**src/rtl/btn_pkg.sv**
```systemverilog
// Shared types and helpers for the button event decoder.
package btn_pkg;

   typedef enum logic [1:0] {
      StIdle,
      StPressed,
      StLong
   } btn_state_e;

   // Width that holds every count up to max(a, b) - 1; never narrower than 1 bit.
   function automatic int unsigned cnt_width(input int unsigned a, input int unsigned b);
      int unsigned m;
      int unsigned w;
      m = (a > b) ? a : b;
      w = $clog2(m);
      return (w == 0) ? 1 : w;
   endfunction

endpackage

```
**src/rtl/button_events.sv**
```systemverilog
// Turns a debounced button level into one-cycle press/release/click/long/repeat strobes.
module button_events
   import btn_pkg::*;
#(
   parameter int unsigned LONG_CYCLES   = 12_500_000,
   parameter int unsigned REPEAT_CYCLES = 2_500_000,
   parameter int unsigned REPEAT_EN     = 1
) (
   input  logic clk,
   input  logic rst_n,
   input  logic level,
   output logic held,
   output logic press_pulse,
   output logic release_pulse,
   output logic click,
   output logic long_pulse,
   output logic repeat_pulse
);

   localparam int unsigned CntW = cnt_width(LONG_CYCLES, REPEAT_CYCLES);
   localparam logic [CntW-1:0] LongLast = CntW'(LONG_CYCLES - 1);
   localparam logic [CntW-1:0] RepLast  = CntW'(REPEAT_CYCLES - 1);

   if (LONG_CYCLES < 2) begin : g_bad_long
      $error("button_events: LONG_CYCLES must be >= 2");
   end
   if (REPEAT_CYCLES < 1) begin : g_bad_repeat
      $error("button_events: REPEAT_CYCLES must be >= 1");
   end
   if (REPEAT_EN > 1) begin : g_bad_repeat_en
      $error("button_events: REPEAT_EN must be 0 or 1");
   end

   btn_state_e    state_q, state_d;
   logic [CntW-1:0] cnt_q, cnt_d;
   logic          level_q;
   logic          press_q, press_d;
   logic          release_q, release_d;
   logic          click_q, click_d;
   logic          long_q, long_d;
   logic          repeat_q, repeat_d;

   always_comb begin
      state_d   = state_q;
      cnt_d     = cnt_q;
      press_d   = 1'b0;
      release_d = 1'b0;
      click_d   = 1'b0;
      long_d    = 1'b0;
      repeat_d  = 1'b0;
      case (state_q)
         StIdle: begin
            if (level && !level_q) begin
               press_d = 1'b1;
               cnt_d   = '0;
               state_d = StPressed;
            end
         end
         StPressed: begin
            // Release is checked first so it beats a coincident terminal count.
            if (!level) begin
               release_d = 1'b1;
               click_d   = 1'b1;
               cnt_d     = '0;
               state_d   = StIdle;
            end else if (cnt_q == LongLast) begin
               long_d  = 1'b1;
               cnt_d   = '0;
               state_d = StLong;
            end else begin
               cnt_d = cnt_q + CntW'(1);
            end
         end
         StLong: begin
            if (!level) begin
               release_d = 1'b1;
               cnt_d     = '0;
               state_d   = StIdle;
            end else if (REPEAT_EN != 0) begin
               if (cnt_q == RepLast) begin
                  repeat_d = 1'b1;
                  cnt_d    = '0;
               end else begin
                  cnt_d = cnt_q + CntW'(1);
               end
            end
         end
         default: begin
            cnt_d   = '0;
            state_d = StIdle;
         end
      endcase
   end

   always_ff @(posedge clk or negedge rst_n) begin
      if (!rst_n) begin
         state_q   <= StIdle;
         cnt_q     <= '0;
         level_q   <= 1'b0;
         press_q   <= 1'b0;
         release_q <= 1'b0;
         click_q   <= 1'b0;
         long_q    <= 1'b0;
         repeat_q  <= 1'b0;
      end else begin
         state_q   <= state_d;
         cnt_q     <= cnt_d;
         level_q   <= level;
         press_q   <= press_d;
         release_q <= release_d;
         click_q   <= click_d;
         long_q    <= long_d;
         repeat_q  <= repeat_d;
      end
   end

   assign held          = level_q;
   assign press_pulse   = press_q;
   assign release_pulse = release_q;
   assign click         = click_q;
   assign long_pulse    = long_q;
   assign repeat_pulse  = repeat_q;

endmodule

```
**config.mk**
```make
export PLATFORM = ihp-sg13g2
export DESIGN_NAME = button_events
export DESIGN_NICKNAME = d
export VERILOG_FILES = /design/src/rtl/btn_pkg.sv /design/src/rtl/button_events.sv
export SDC_FILE = /design/constraint.sdc
export NUM_CORES = 1
export LEC_CHECK = 0
export BUFFER_PORTS_ARGS = -buffer_cell sg13g2_buf_2
export CAP_MARGIN = 20
export CORE_MARGIN = 20
export CORE_UTILIZATION = 60
export DETAILED_ROUTE_END_ITERATION = 10
export GPL_TIMING_DRIVEN = 0
export PLACE_DENSITY = 0.79
export SKIP_CTS_REPAIR_TIMING = 1
export SLEW_MARGIN = 10
export SYNTH_ARGS = -nofsm -noshare
export SYNTH_HDL_FRONTEND = slang
export SYNTH_SLANG_ARGS = --single-unit
```
**constraint.sdc**
```tcl
create_clock -name clk -period 2.6 [get_ports clk]
set_clock_uncertainty 0.2 [all_clocks]
set_input_delay 0.39 -clock clk [delete_from_list [all_inputs] [get_ports clk]]
set_output_delay 0.39 -clock clk [all_outputs]
set_load 0.02 [all_outputs]
```
==> results of run 1 <==
-- logic make-up (layout without fill, tap and decap cells) --
family	after synthesis	count (layout)	synth area share
DFF	32	32	0.536
and+or+nand+nor	88	88	0.274
buffers and inverters	7	32	0.0205
AOI/OAI and AO/OA	17	17	0.0601
xor gates and xnor gates	22	22	0.109
-- cells in the final DEF, fill, tap and decap left out, drive strengths merged, types with 3 or more instances in the layout --
cell type,instances
nand2,11
nand3,11
o21ai,5
nand2b,3
xor2,16
nor2b,4
nor4,3
and2,14
a21o,3
nor2,25
or4,4
buf,27
nand4,8
xnor2,6
a21oi,6
nor3,3
dfrbpq,32
a22oi,3
inv,5
-- worst max-delay path: cells and delay by family --
family / cells / cell delay, ns
and+or+nand+nor: 4 / 0.54
buffers and inverters: 4 / 0.49
AOI/OAI and AO/OA: 1 / 0.19
xor gates and xnor gates: 1 / 0.09
-- worst paths after layout --
path | from | end | slack [ns] | cells past startpoint
max | level | cnt_q[21]$_DFFE_PN0P_ | 0.80 | 10
min | level | held$_DFF_PN0_ | 0.08 | 1
max reg2reg | cnt_q[2]$_DFFE_PN0P_ | cnt_q[18]$_DFFE_PN0P_ | 0.86 | 6
min reg2reg | cnt_q[4]$_DFFE_PN0P_ | cnt_q[4]$_DFFE_PN0P_ | 0.15 | 2
max in group asynchronous | rst_n | cnt_q[21]$_DFFE_PN0P_ | 1.36 | 4
min in group asynchronous | rst_n | cnt_q[23]$_DFFE_PN0P_ | 0.28 | 2
-- state kept, by name, indices dropped and copies added (netlist names) --
register,count
release_pulse,1
long_pulse,1
cnt_q,24
repeat_pulse,1
held,1
state_q,2
press_pulse,1
click,1
-- layout make-up --
cell class | instances | area, um^2 | area share
Buffer | 2 | 30.8 | 0.00968
Inverter | 5 | 29.0 | 0.00911
Timing Repair Buffer | 16 | 131 | 0.0410
Clock buffer | 9 | 131 | 0.0410
Multi-Input combinational cell | 127 | 1300 | 0.407
Sequential cell | 32 | 1570 | 0.492
-- routing by layer --
metal,global-route usage,vias up,share of wire
Metal1,-,646,-
Metal5,0,-,0
Metal4,0,0,0.034
Metal3,0.0818,46,0.43
Metal2,0.146,582,0.54
-- stage by stage --
stage                     setup WS, ns  total power [mW]  area, um^2  cells  hold WS (ns)
after global routing             0.687             0.998        3190    191        0.0600
final                            0.795             0.970        3190    191        0.0805
after detailed placement         0.585             0.744        3060    182         0.127
after global placement           0.745             0.740        3000    174         0.130
after floorplan                  0.968             0.722        2920    166         0.109
after CTS                        0.803             0.974        3190    191        0.0752
-- power groups by stage --
| stage | Sequential (mW) | Combinational (mW) | Clock, mW |
|---|---|---|---|
| after floorplan | 0.694 | 0.0279 | 0 |
| after global placement | 0.693 | 0.0472 | 0 |
| after detailed placement | 0.694 | 0.0501 | 0 |
| after CTS | 0.686 | 0.0503 | 0.238 |
| after global routing | 0.688 | 0.0562 | 0.254 |
| final | 0.687 | 0.0502 | 0.234 |
==> impl_metrics.toml, run 1 <==
[drt]
detail_route.iter0.violations = 42
metal4_length_um = 150
drt-metal2-wl_um = 2390
detailroute.via_count = 1274
viasPerCell = 6.67
wl_per_cell_um = 23.3
drt_pre_antenna_iters = 4
final_antenna_net_count = 0
routed-wl-metal3_um = 1920
remaining_drc_errors = 0
wl_um = 4460

[power_and_ir_drop]
power_switching_share = 0.152
clkPwrFrac = 0.241
power_per_cell_area_nw_per_um2 = 305
leakage_nw = 95.3
switching_power_mw = 0.148
internal-power_mw = 0.823
max-vdd-ir-drop_mv = 1.75
power.sequential.fraction = 0.708
power.combinational.fraction = 0.052

[synth]
synth.top_cells.by_count = "32 x sg13g2_dfrbpq_1, 25 x sg13g2_nor2_1, 16 x sg13g2_xor2_1, 14 x sg13g2_and2_1"
yosys-top-cells-area = "sg13g2_dfrbpq_1 54%, sg13g2_xor2_1 7.9%, sg13g2_nor2_1 6.2%"
synth.distinct_cells = 26
ys.warnings.count = 1
syn_inst = 166
syn-cell-area_um2 = 2920
post_synthesis_sequential_area_ratio = 0.536
yosysMostFrequentCell = "sg13g2_dfrbpq_1"
yosys.area.top_type_share = 0.536
post-synth-top-area-cell = "sg13g2_dfrbpq_1"
synthesis.area_per_instance_um2 = 17.6
syn-num-nets = 169
synth.ff_latch_count = 32
synthFlopType = "sg13g2_dfrbpq_1"

[global_route]
antenna_found_initial = 0
grt_pass1_vias = 1269
globalRouteTotalUtil = 0.0549
first_pass_grt_wire_length_um = 7440
global_route.overflow_total = 0
grt_max_degree = 9

[final_layout]
final_core_area_utilization = 0.712
n_antenna_cell = 0
n_fill_cell = 208
layout_cell_share_with_drive_strength_beyond_1 = 0.115
fin_nets = 196
area_delta_synth_final_pct = 8.93

[sta]
timing.slew.headroom = 0.873
setup_total_negative_slack_ns = 0
fanout_violations = 0
timing.final.crit_period_ns = 1.80
fmax_mhz = 554
count_of_endpoints_failing_hold_in_the_final_timing_report = 0
final_setup_vio_count = 0
final_worst_path_period_share = 0.694
unrepaired_setup_endpoints_after_global_routing = "false"
slew_violations = 0
worst_slew_pin_slew_ns = 0.319

[floorplanning]
placement_rows = 17
die_h_um = 110
die_area_um2 = 12100
placeableCoreArea_um2 = 4470
floorplan.initialDensity = 0.654
n_tap_cell = 0
die_width_um = 110
ios = 9

[worst_setup_path]
critical_path_required_ns = 2.49
cp-end-kind = "flop"
timing.setup.critical_path_class = "in2reg"
worst_path_max_delay_cell = "sg13g2_buf_1"
critical_path_arrival_ns = 1.70
timing.critical_path.from_type = "input port"
crit_chain = "buf_2 > buf_8 > buf_1 > nand2b_1 > a21o_1 > nor4_2 > buf_1 > nand3_1 > xnor2_1 > and2_1"
cpMostUsedCell = "sg13g2_buf_1"
timing.critical_path.fanout_max = 8
worst_path_largest_cell_delay_ns = 0.20

[clock_tree]
clock_latency_ns = 0.21
tritoncts = "done"
tritoncts_num_sinks = 32
clk_pin_slew_ns = 0.04
ctsLongestPathBuffers = 2
clock_buffers_created_by_tritoncts = 9
cts-root-buf = "sg13g2_buf_4"
cts.htree.levels = 3

[run]
maxCapViolations = 0

[placement]
port_buffers = 8
dp_hpwl_um = 3370
routabilityCongestion = 0.467

[min_path]
hold_class = "in2reg"

[status]
status = "finished, final reports clean"
(Power assumes the default switching activity.)
==> run 2, diff against run 1 <==
--- a/config.mk
+++ b/config.mk
@@ -8,10 +8,10 @@
 export BUFFER_PORTS_ARGS = -buffer_cell sg13g2_buf_2
 export CAP_MARGIN = 20
 export CORE_MARGIN = 20
-export CORE_UTILIZATION = 60
+export CORE_UTILIZATION = 53
 export DETAILED_ROUTE_END_ITERATION = 10
 export GPL_TIMING_DRIVEN = 0
-export PLACE_DENSITY = 0.79
+export PLACE_DENSITY = 0.73
 export SKIP_CTS_REPAIR_TIMING = 1
 export SLEW_MARGIN = 10
 export SYNTH_ARGS = -nofsm -noshare
==> constraint.sdc (replaced) <==
create_clock -name clk -period 1.6 [get_ports clk]
set_clock_uncertainty 0.2 [all_clocks]
set_input_delay 0.24 -clock clk [delete_from_list [all_inputs] [get_ports clk]]
set_output_delay 0.24 -clock clk [all_outputs]
set_load 0.02 [all_outputs]
==> run 2 against run 1 <==
Compared with the run above:
- via count is 0.78% lower
- clock-buffer cell count stayed put
- worst setup slack worse by 0.78 ns
- combinational power is 82% higher
- clock power is 61% higher
- utilization is 5.2 points lower
- wire length is 2.9% higher
- largest cell class unchanged
==> impl_metrics.toml, run 2 (synthesis gave the netlist of run 1 again) <==
[global_route]
first_pass_grt_wire_length_um = 7360
globalRouteTotalUtil = 0.0524
grt_pass1_vias = 1291
global_route.overflow_total = 0
antenna_found_initial = 0
grt_max_degree = 9

[worst_setup_path]
critical_path_required_ns = 1.50
rr_startpoint = "cnt_q[11]$_DFFE_PN0P_"
timing.setup.critical_path_class = "reg2reg"
crit_chain = "and2_1 > nand4_1 > or4_1 > a22oi_1 > o21ai_1 > buf_4 > a21o_1"
cp-end-kind = "flop"
critical_path_arrival_ns = 1.49
critical_path.top_delay_family = "simple AND/OR/NAND/NOR gates"
r2r.worst_path.cells = 7
reg2reg_to = "cnt_q[18]$_DFFE_PN0P_"
timing.critical_path.from_type = "flop"
critical_path_buf_inv_count = 1
timing.reg2reg.setup_slack_ns = 0.01
worst_path_largest_cell_delay_ns = 0.27
worst_path_max_delay_cell = "sg13g2_or4_1"
timing.critical_path.fanout_max = 5

[power_and_ir_drop]
max-vdd-ir-drop_mv = 4.97
leakage_nw = 122
fin_total_pwr_mw = 1.59
power_per_cell_area_nw_per_um2 = 477

[placement]
routabilityCongestion = 0.464
placed_cell_count = 182
dp_hpwl_um = 3330
port_buffers = 8

[sta]
timing.final.crit_period_ns = 1.59
unrepaired_setup_endpoints_after_global_routing = "true"
fmax_mhz = 630
count_of_endpoints_failing_hold_in_the_final_timing_report = 0
timing.slew.headroom = 0.907
slew_violations = 0
final_worst_path_period_share = 0.992
setup_total_negative_slack_ns = 0
worst_slew_pin_slew_ns = 0.232
final_setup_vio_count = 0
fanout_violations = 0

[clock_tree]
clock_latency_ns = 0.22
clock_buffers_created_by_tritoncts = 9
cts.htree.levels = 3
tritoncts = "done"
ctsLongestPathBuffers = 2
tritoncts_num_sinks = 32
cts-root-buf = "sg13g2_buf_4"
clk_pin_slew_ns = 0.04

[min_path]
hold_crit_endpoint = "cnt_q[0]$_DFFE_PN0P_"
hold_path_depth = 4
hold_path_startpoint = "level"
hold_class = "in2reg"

[final_layout]
largest-register = "cnt_q"
final_cell_count_without_fillers = 202
n_antenna_cell = 0
layout_common_cells = "27 x sg13g2_dfrbpq_1, 25 x sg13g2_nor2_1, 16 x sg13g2_xor2_1"
number_of_flip_flops_in_the_largest_register = 24
fin_nets = 207
largest_registers = "cnt_q: 24 flops, state_q: 2 flops"
area_delta_synth_final_pct = 13.5
layout_commonest_cell = "sg13g2_dfrbpq_1"
layout_cell_share_with_drive_strength_beyond_1 = 0.178

[drt]
detail_route.iter0.violations = 103
final_antenna_net_count = 0
wl_um = 4590
routed-wl-metal3_um = 2000
remaining_drc_errors = 0
viasPerCell = 6.26
wl_per_cell_um = 22.7
detailroute.via_count = 1264
drt_pre_antenna_iters = 4
drt-metal2-wl_um = 2380
metal4_length_um = 204

[status]
status = "finished, final reports clean"

[floorplanning]
placement_rows = 18
die_width_um = 114
floorplan.initialDensity = 0.582
placeableCoreArea_um2 = 5030
ios = 9
die_h_um = 114
n_tap_cell = 0
die_area_um2 = 13100

[run]
maxCapViolations = 0
==> run 2: worst min-delay path: cells and delay by family <==
kind / cells / cell delay (ns)
AO/OA/AOI/OAI: 1 / 0.04
buffers and inverters: 2 / 0.14
AND/OR/NAND/NOR: 1 / 0.04
==> run 2: power breakdown <==
| part | switching, mW | internal [mW] |
|---|---|---|
| sequential | 0.0130 | 1.10 |
| clock | 0.171 | 0.205 |
| combinational | 0.0560 | 0.0354 |
==> run 2: per-stage QoR <==
stage | setup WS (ns) | hold slack, ns | util | cell area [um^2]
final | 0.0127 | 0.0730 | 0.660 | 3320
after floorplan | 0.118 | 0.0722 | - | 2920
after detailed placement | -0.248 | 0.134 | 0.608 | 3060
after global placement | -0.115 | 0.130 | 0.596 | 3000
after CTS | -0.156 | -0.0791 | 0.633 | 3190
after global routing | -0.0544 | 0.0775 | 0.660 | 3320
==> run 2: final cells by class <==
cell class              count  area, um^2
fillers                   252        1710
flip-flops and latches     32        1580
multi-input cells         127        1310
repair buffers             27         241
clock buffers               9         131
plain buffers               2        30.8
inverters                   5        29.0
==> run 2: worst max path at each step <==
stage / start / end / slack [ns] / cells after the start
CTS: cnt_q[2]$_DFFE_PN0P_ / cnt_q[18]$_DFFE_PN0P_ / -0.16 / 6
detailed placement: level / cnt_q[20]$_DFFE_PN0P_ / -0.25 / 10
global placement: cnt_q[2]$_DFFE_PN0P_ / cnt_q[18]$_DFFE_PN0P_ / -0.11 / 6
finish: cnt_q[11]$_DFFE_PN0P_ / cnt_q[18]$_DFFE_PN0P_ / 0.01 / 7
global route: cnt_q[13]$_DFFE_PN0P_ / cnt_q[18]$_DFFE_PN0P_ / -0.05 / 7
floorplan: level / cnt_q[23]$_DFFE_PN0P_ / 0.12 / 7
==> run 2: metal layers <==
| metal | vias up | part of all wire | GRT usage |
|---|---|---|---|
| Metal3 | 40 | 0.44 | 0.0835 |
| Metal5 | - | 0 | 0 |
| Metal4 | 0 | 0.044 | 0 |
| Metal1 | 669 | - | - |
| Metal2 | 555 | 0.52 | 0.132 |
==> run 3, diff against run 2 <==
--- a/config.mk
+++ b/config.mk
@@ -5,6 +5,7 @@
 export SDC_FILE = /design/constraint.sdc
 export NUM_CORES = 1
 export LEC_CHECK = 0
+export ABC_AREA = 1
 export BUFFER_PORTS_ARGS = -buffer_cell sg13g2_buf_2
 export CAP_MARGIN = 20
 export CORE_MARGIN = 20
==> run 3 against run 2 <==
Compared with the run above:
- the flow now finishes with violations (negative setup slack)
- combinational power rose by 140%
- final area rose by 3.9%
- highest routed layer unchanged
- power rose by 11%
- maximum frequency fell by 1.2%
- clock power barely moved
- via count rose by 16%
- largest power group unchanged
- register-to-register slack got worse by 0.02 ns
- cell count rose by 21%
- utilization rose by 3.0 points
- worst setup slack got worse by 0.019 ns
==> impl_metrics.toml, run 3 <==
[synth]
synth.ff_latch_count = 32
syn-num-nets = 197
yosys.area.top_type_share = 0.540
synth.distinct_cells = 23
syn_inst = 194
ys.warnings.count = 1
synthesis.area_per_instance_um2 = 15.0
post-synth-top-area-cell = "sg13g2_dfrbpq_1"
post_synthesis_sequential_area_ratio = 0.540
synth.top_cells.by_count = "32 x sg13g2_dfrbpq_1, 30 x sg13g2_inv_1, 30 x sg13g2_nor2_1, 29 x sg13g2_nand2_1, 13 x sg13g2_nand3_1"
yosys-top-cells-area = "sg13g2_dfrbpq_1 54%, sg13g2_nor2_1 7.5%, sg13g2_nand2_1 7.3%"
synthFlopType = "sg13g2_dfrbpq_1"
yosysMostFrequentCell = "sg13g2_dfrbpq_1"
syn-cell-area_um2 = 2900

[floorplanning]
n_tap_cell = 0
placeableCoreArea_um2 = 5000
die_h_um = 114
placement_rows = 18
floorplan.initialDensity = 0.581
die_width_um = 114
ios = 9
die_area_um2 = 13000

[clock_tree]
clock_buffers_created_by_tritoncts = 9
cts-root-buf = "sg13g2_buf_4"
tritoncts = "done"
cts.htree.levels = 3
clock_latency_ns = 0.22
clk_pin_slew_ns = 0.04
tritoncts_num_sinks = 32
ctsLongestPathBuffers = 2

[placement]
worst_slack_after_detailed_placement_ns = -0.331
dp_hpwl_um = 3620
routabilityCongestion = 0.464
dpl_cell_area_um2 = 3020
placed_cell_count = 209
port_buffers = 8

[drt]
wl_per_cell_um = 20.9
final_antenna_net_count = 0
detail_route.iter0.violations = 131
remaining_drc_errors = 0
wl_um = 5130
viasPerCell = 6.00
detailroute.via_count = 1470
drt_pre_antenna_iters = 4

[power_and_ir_drop]
power.sequential.fraction = 0.662
leakage_nw = 110
fin_total_pwr_mw = 1.77
switching_power_mw = 0.323
clkPwrFrac = 0.212
internal-power_mw = 1.44
power.combinational.fraction = 0.126
max-vdd-ir-drop_mv = 5.55
power_per_cell_area_nw_per_um2 = 512
power_switching_share = 0.183

[final_layout]
largest-register = "cnt_q"
final_core_area_utilization = 0.690
n_fill_cell = 257
layout_common_cells = "31 x sg13g2_buf_1, 28 x sg13g2_inv_1, 28 x sg13g2_nor2_1"
final_cell_count_without_fillers = 245
fin_nets = 250
n_antenna_cell = 0
area_delta_synth_final_pct = 18.9
largest_registers = "cnt_q: 24 flops, state_q: 2 flops"
number_of_flip_flops_in_the_largest_register = 24
layout_cell_share_with_drive_strength_beyond_1 = 0.196
finish.instance_area_um2 = 3450
layout_commonest_cell = "sg13g2_buf_1"

[min_path]
hold_class = "in2reg"
hold_path_depth = 4
hold_path_startpoint = "level"
hold_crit_endpoint = "press_pulse$_DFF_PN0_"

[sta]
fanout_violations = 0
unrepaired_setup_endpoints_after_global_routing = "true"
fmax_mhz = 622
slew_violations = 0
setup_total_negative_slack_ns = -0.0119
timing.hold.ws_ns = 0.0686
timing.final.crit_period_ns = 1.61
final_setup_vio_count = 3
worst_slew_pin_slew_ns = 0.234
post_route_worst_setup_slack_ns = -0.00657
timing.slew.headroom = 0.907
count_of_endpoints_failing_hold_in_the_final_timing_report = 0
final_worst_path_period_share = 1.00

[global_route]
grt_max_degree = 9
first_pass_grt_wire_length_um = 7640
antenna_found_initial = 0
globalRouteTotalUtil = 0.0550
grt_pass1_vias = 1330
global_route.overflow_total = 0

[worst_setup_path]
critical_path_required_ns = 1.50
timing.critical_path.from_type = "flop"
critical_path_arrival_ns = 1.51
reg2reg_to = "cnt_q[12]$_DFFE_PN0P_"
timing.setup.critical_path_class = "reg2reg"
timing.critical_path.fanout_max = 6
rr_startpoint = "held$_DFF_PN0_"
timing.reg2reg.setup_slack_ns = -0.007
cp-end-kind = "flop"
r2r.worst_path.cells = 12

[status]
failed_checks = "negative setup slack"
status = "finished, violations left"

[run]
maxCapViolations = 0
## run 3: cell families (layout without fill, tap and decap cells)
| group | count (synthesis) | count (layout) | synth area share |
|---|---|---|---|
| buf+inv | 32 | 83 | 0.0625 |
| flops | 32 | 32 | 0.540 |
| xor+xnor | 1 | 1 | 0.00500 |
| compound gates | 15 | 15 | 0.0494 |
| simple gates | 114 | 114 | 0.343 |
## run 3: worst max-delay path by stage
| stage | from | endpoint | slack (ns) |
|---|---|---|---|
| floorplan | held$_DFF_PN0_ | cnt_q[16]$_DFFE_PN0P_ | 0.16 |
| global placement | level | cnt_q[15]$_DFFE_PN0P_ | -0.12 |
| detailed placement | level | cnt_q[15]$_DFFE_PN0P_ | -0.33 |
| CTS | held$_DFF_PN0_ | cnt_q[15]$_DFFE_PN0P_ | -0.23 |
| global route | held$_DFF_PN0_ | cnt_q[13]$_DFFE_PN0P_ | -0.11 |
| finish | held$_DFF_PN0_ | cnt_q[12]$_DFFE_PN0P_ | -0.007 |
## run 3: layout make-up
type / instances / area (um^2) / share of cell area
Sequential cell: 32 / 1580 / 0.457
Multi-Input combinational cell: 130 / 1210 / 0.350
Timing Repair Buffer: 42 / 348 / 0.101
Inverter: 31 / 178 / 0.0516
Clock buffer: 9 / 131 / 0.0379
Buffer: 1 / 7.26 / 0.00210
## run 3: worst max-delay path, stage by stage, from the launching register on
cell	delay (ns)
sg13g2_dfrbpq_2	0.20
sg13g2_inv_4	0.03
sg13g2_nand2_2	0.05
sg13g2_nand2_2	0.05
sg13g2_buf_8	0.08
sg13g2_nand3_1	0.15
sg13g2_nor3_2	0.16
sg13g2_nand3_1	0.15
sg13g2_nor3_2	0.13
sg13g2_buf_2	0.12
sg13g2_buf_2	0.08
sg13g2_nand2b_1	0.07
sg13g2_nor2_1	0.04
## run 3: metal layers
layer / share of wire / routed length (um) / global-route usage / up-vias
Metal1: - / - / - / 759
Metal2: 0.51 / 2620 / 0.142 / 660
Metal3: 0.42 / 2160 / 0.0849 / 51
Metal4: 0.070 / 357 / 0 / 0
Metal5: 0 / 0 / 0 / -
## run 3: power by group through the flow
stage               sequential, mW  combinational (mW)  clock, mW
floorplan                     1.18               0.110          0
global placement              1.17               0.167          0
detailed placement            1.17               0.177          0
CTS                           1.16               0.178      0.387
global route                  1.17               0.245      0.425
finish                        1.17               0.222      0.374
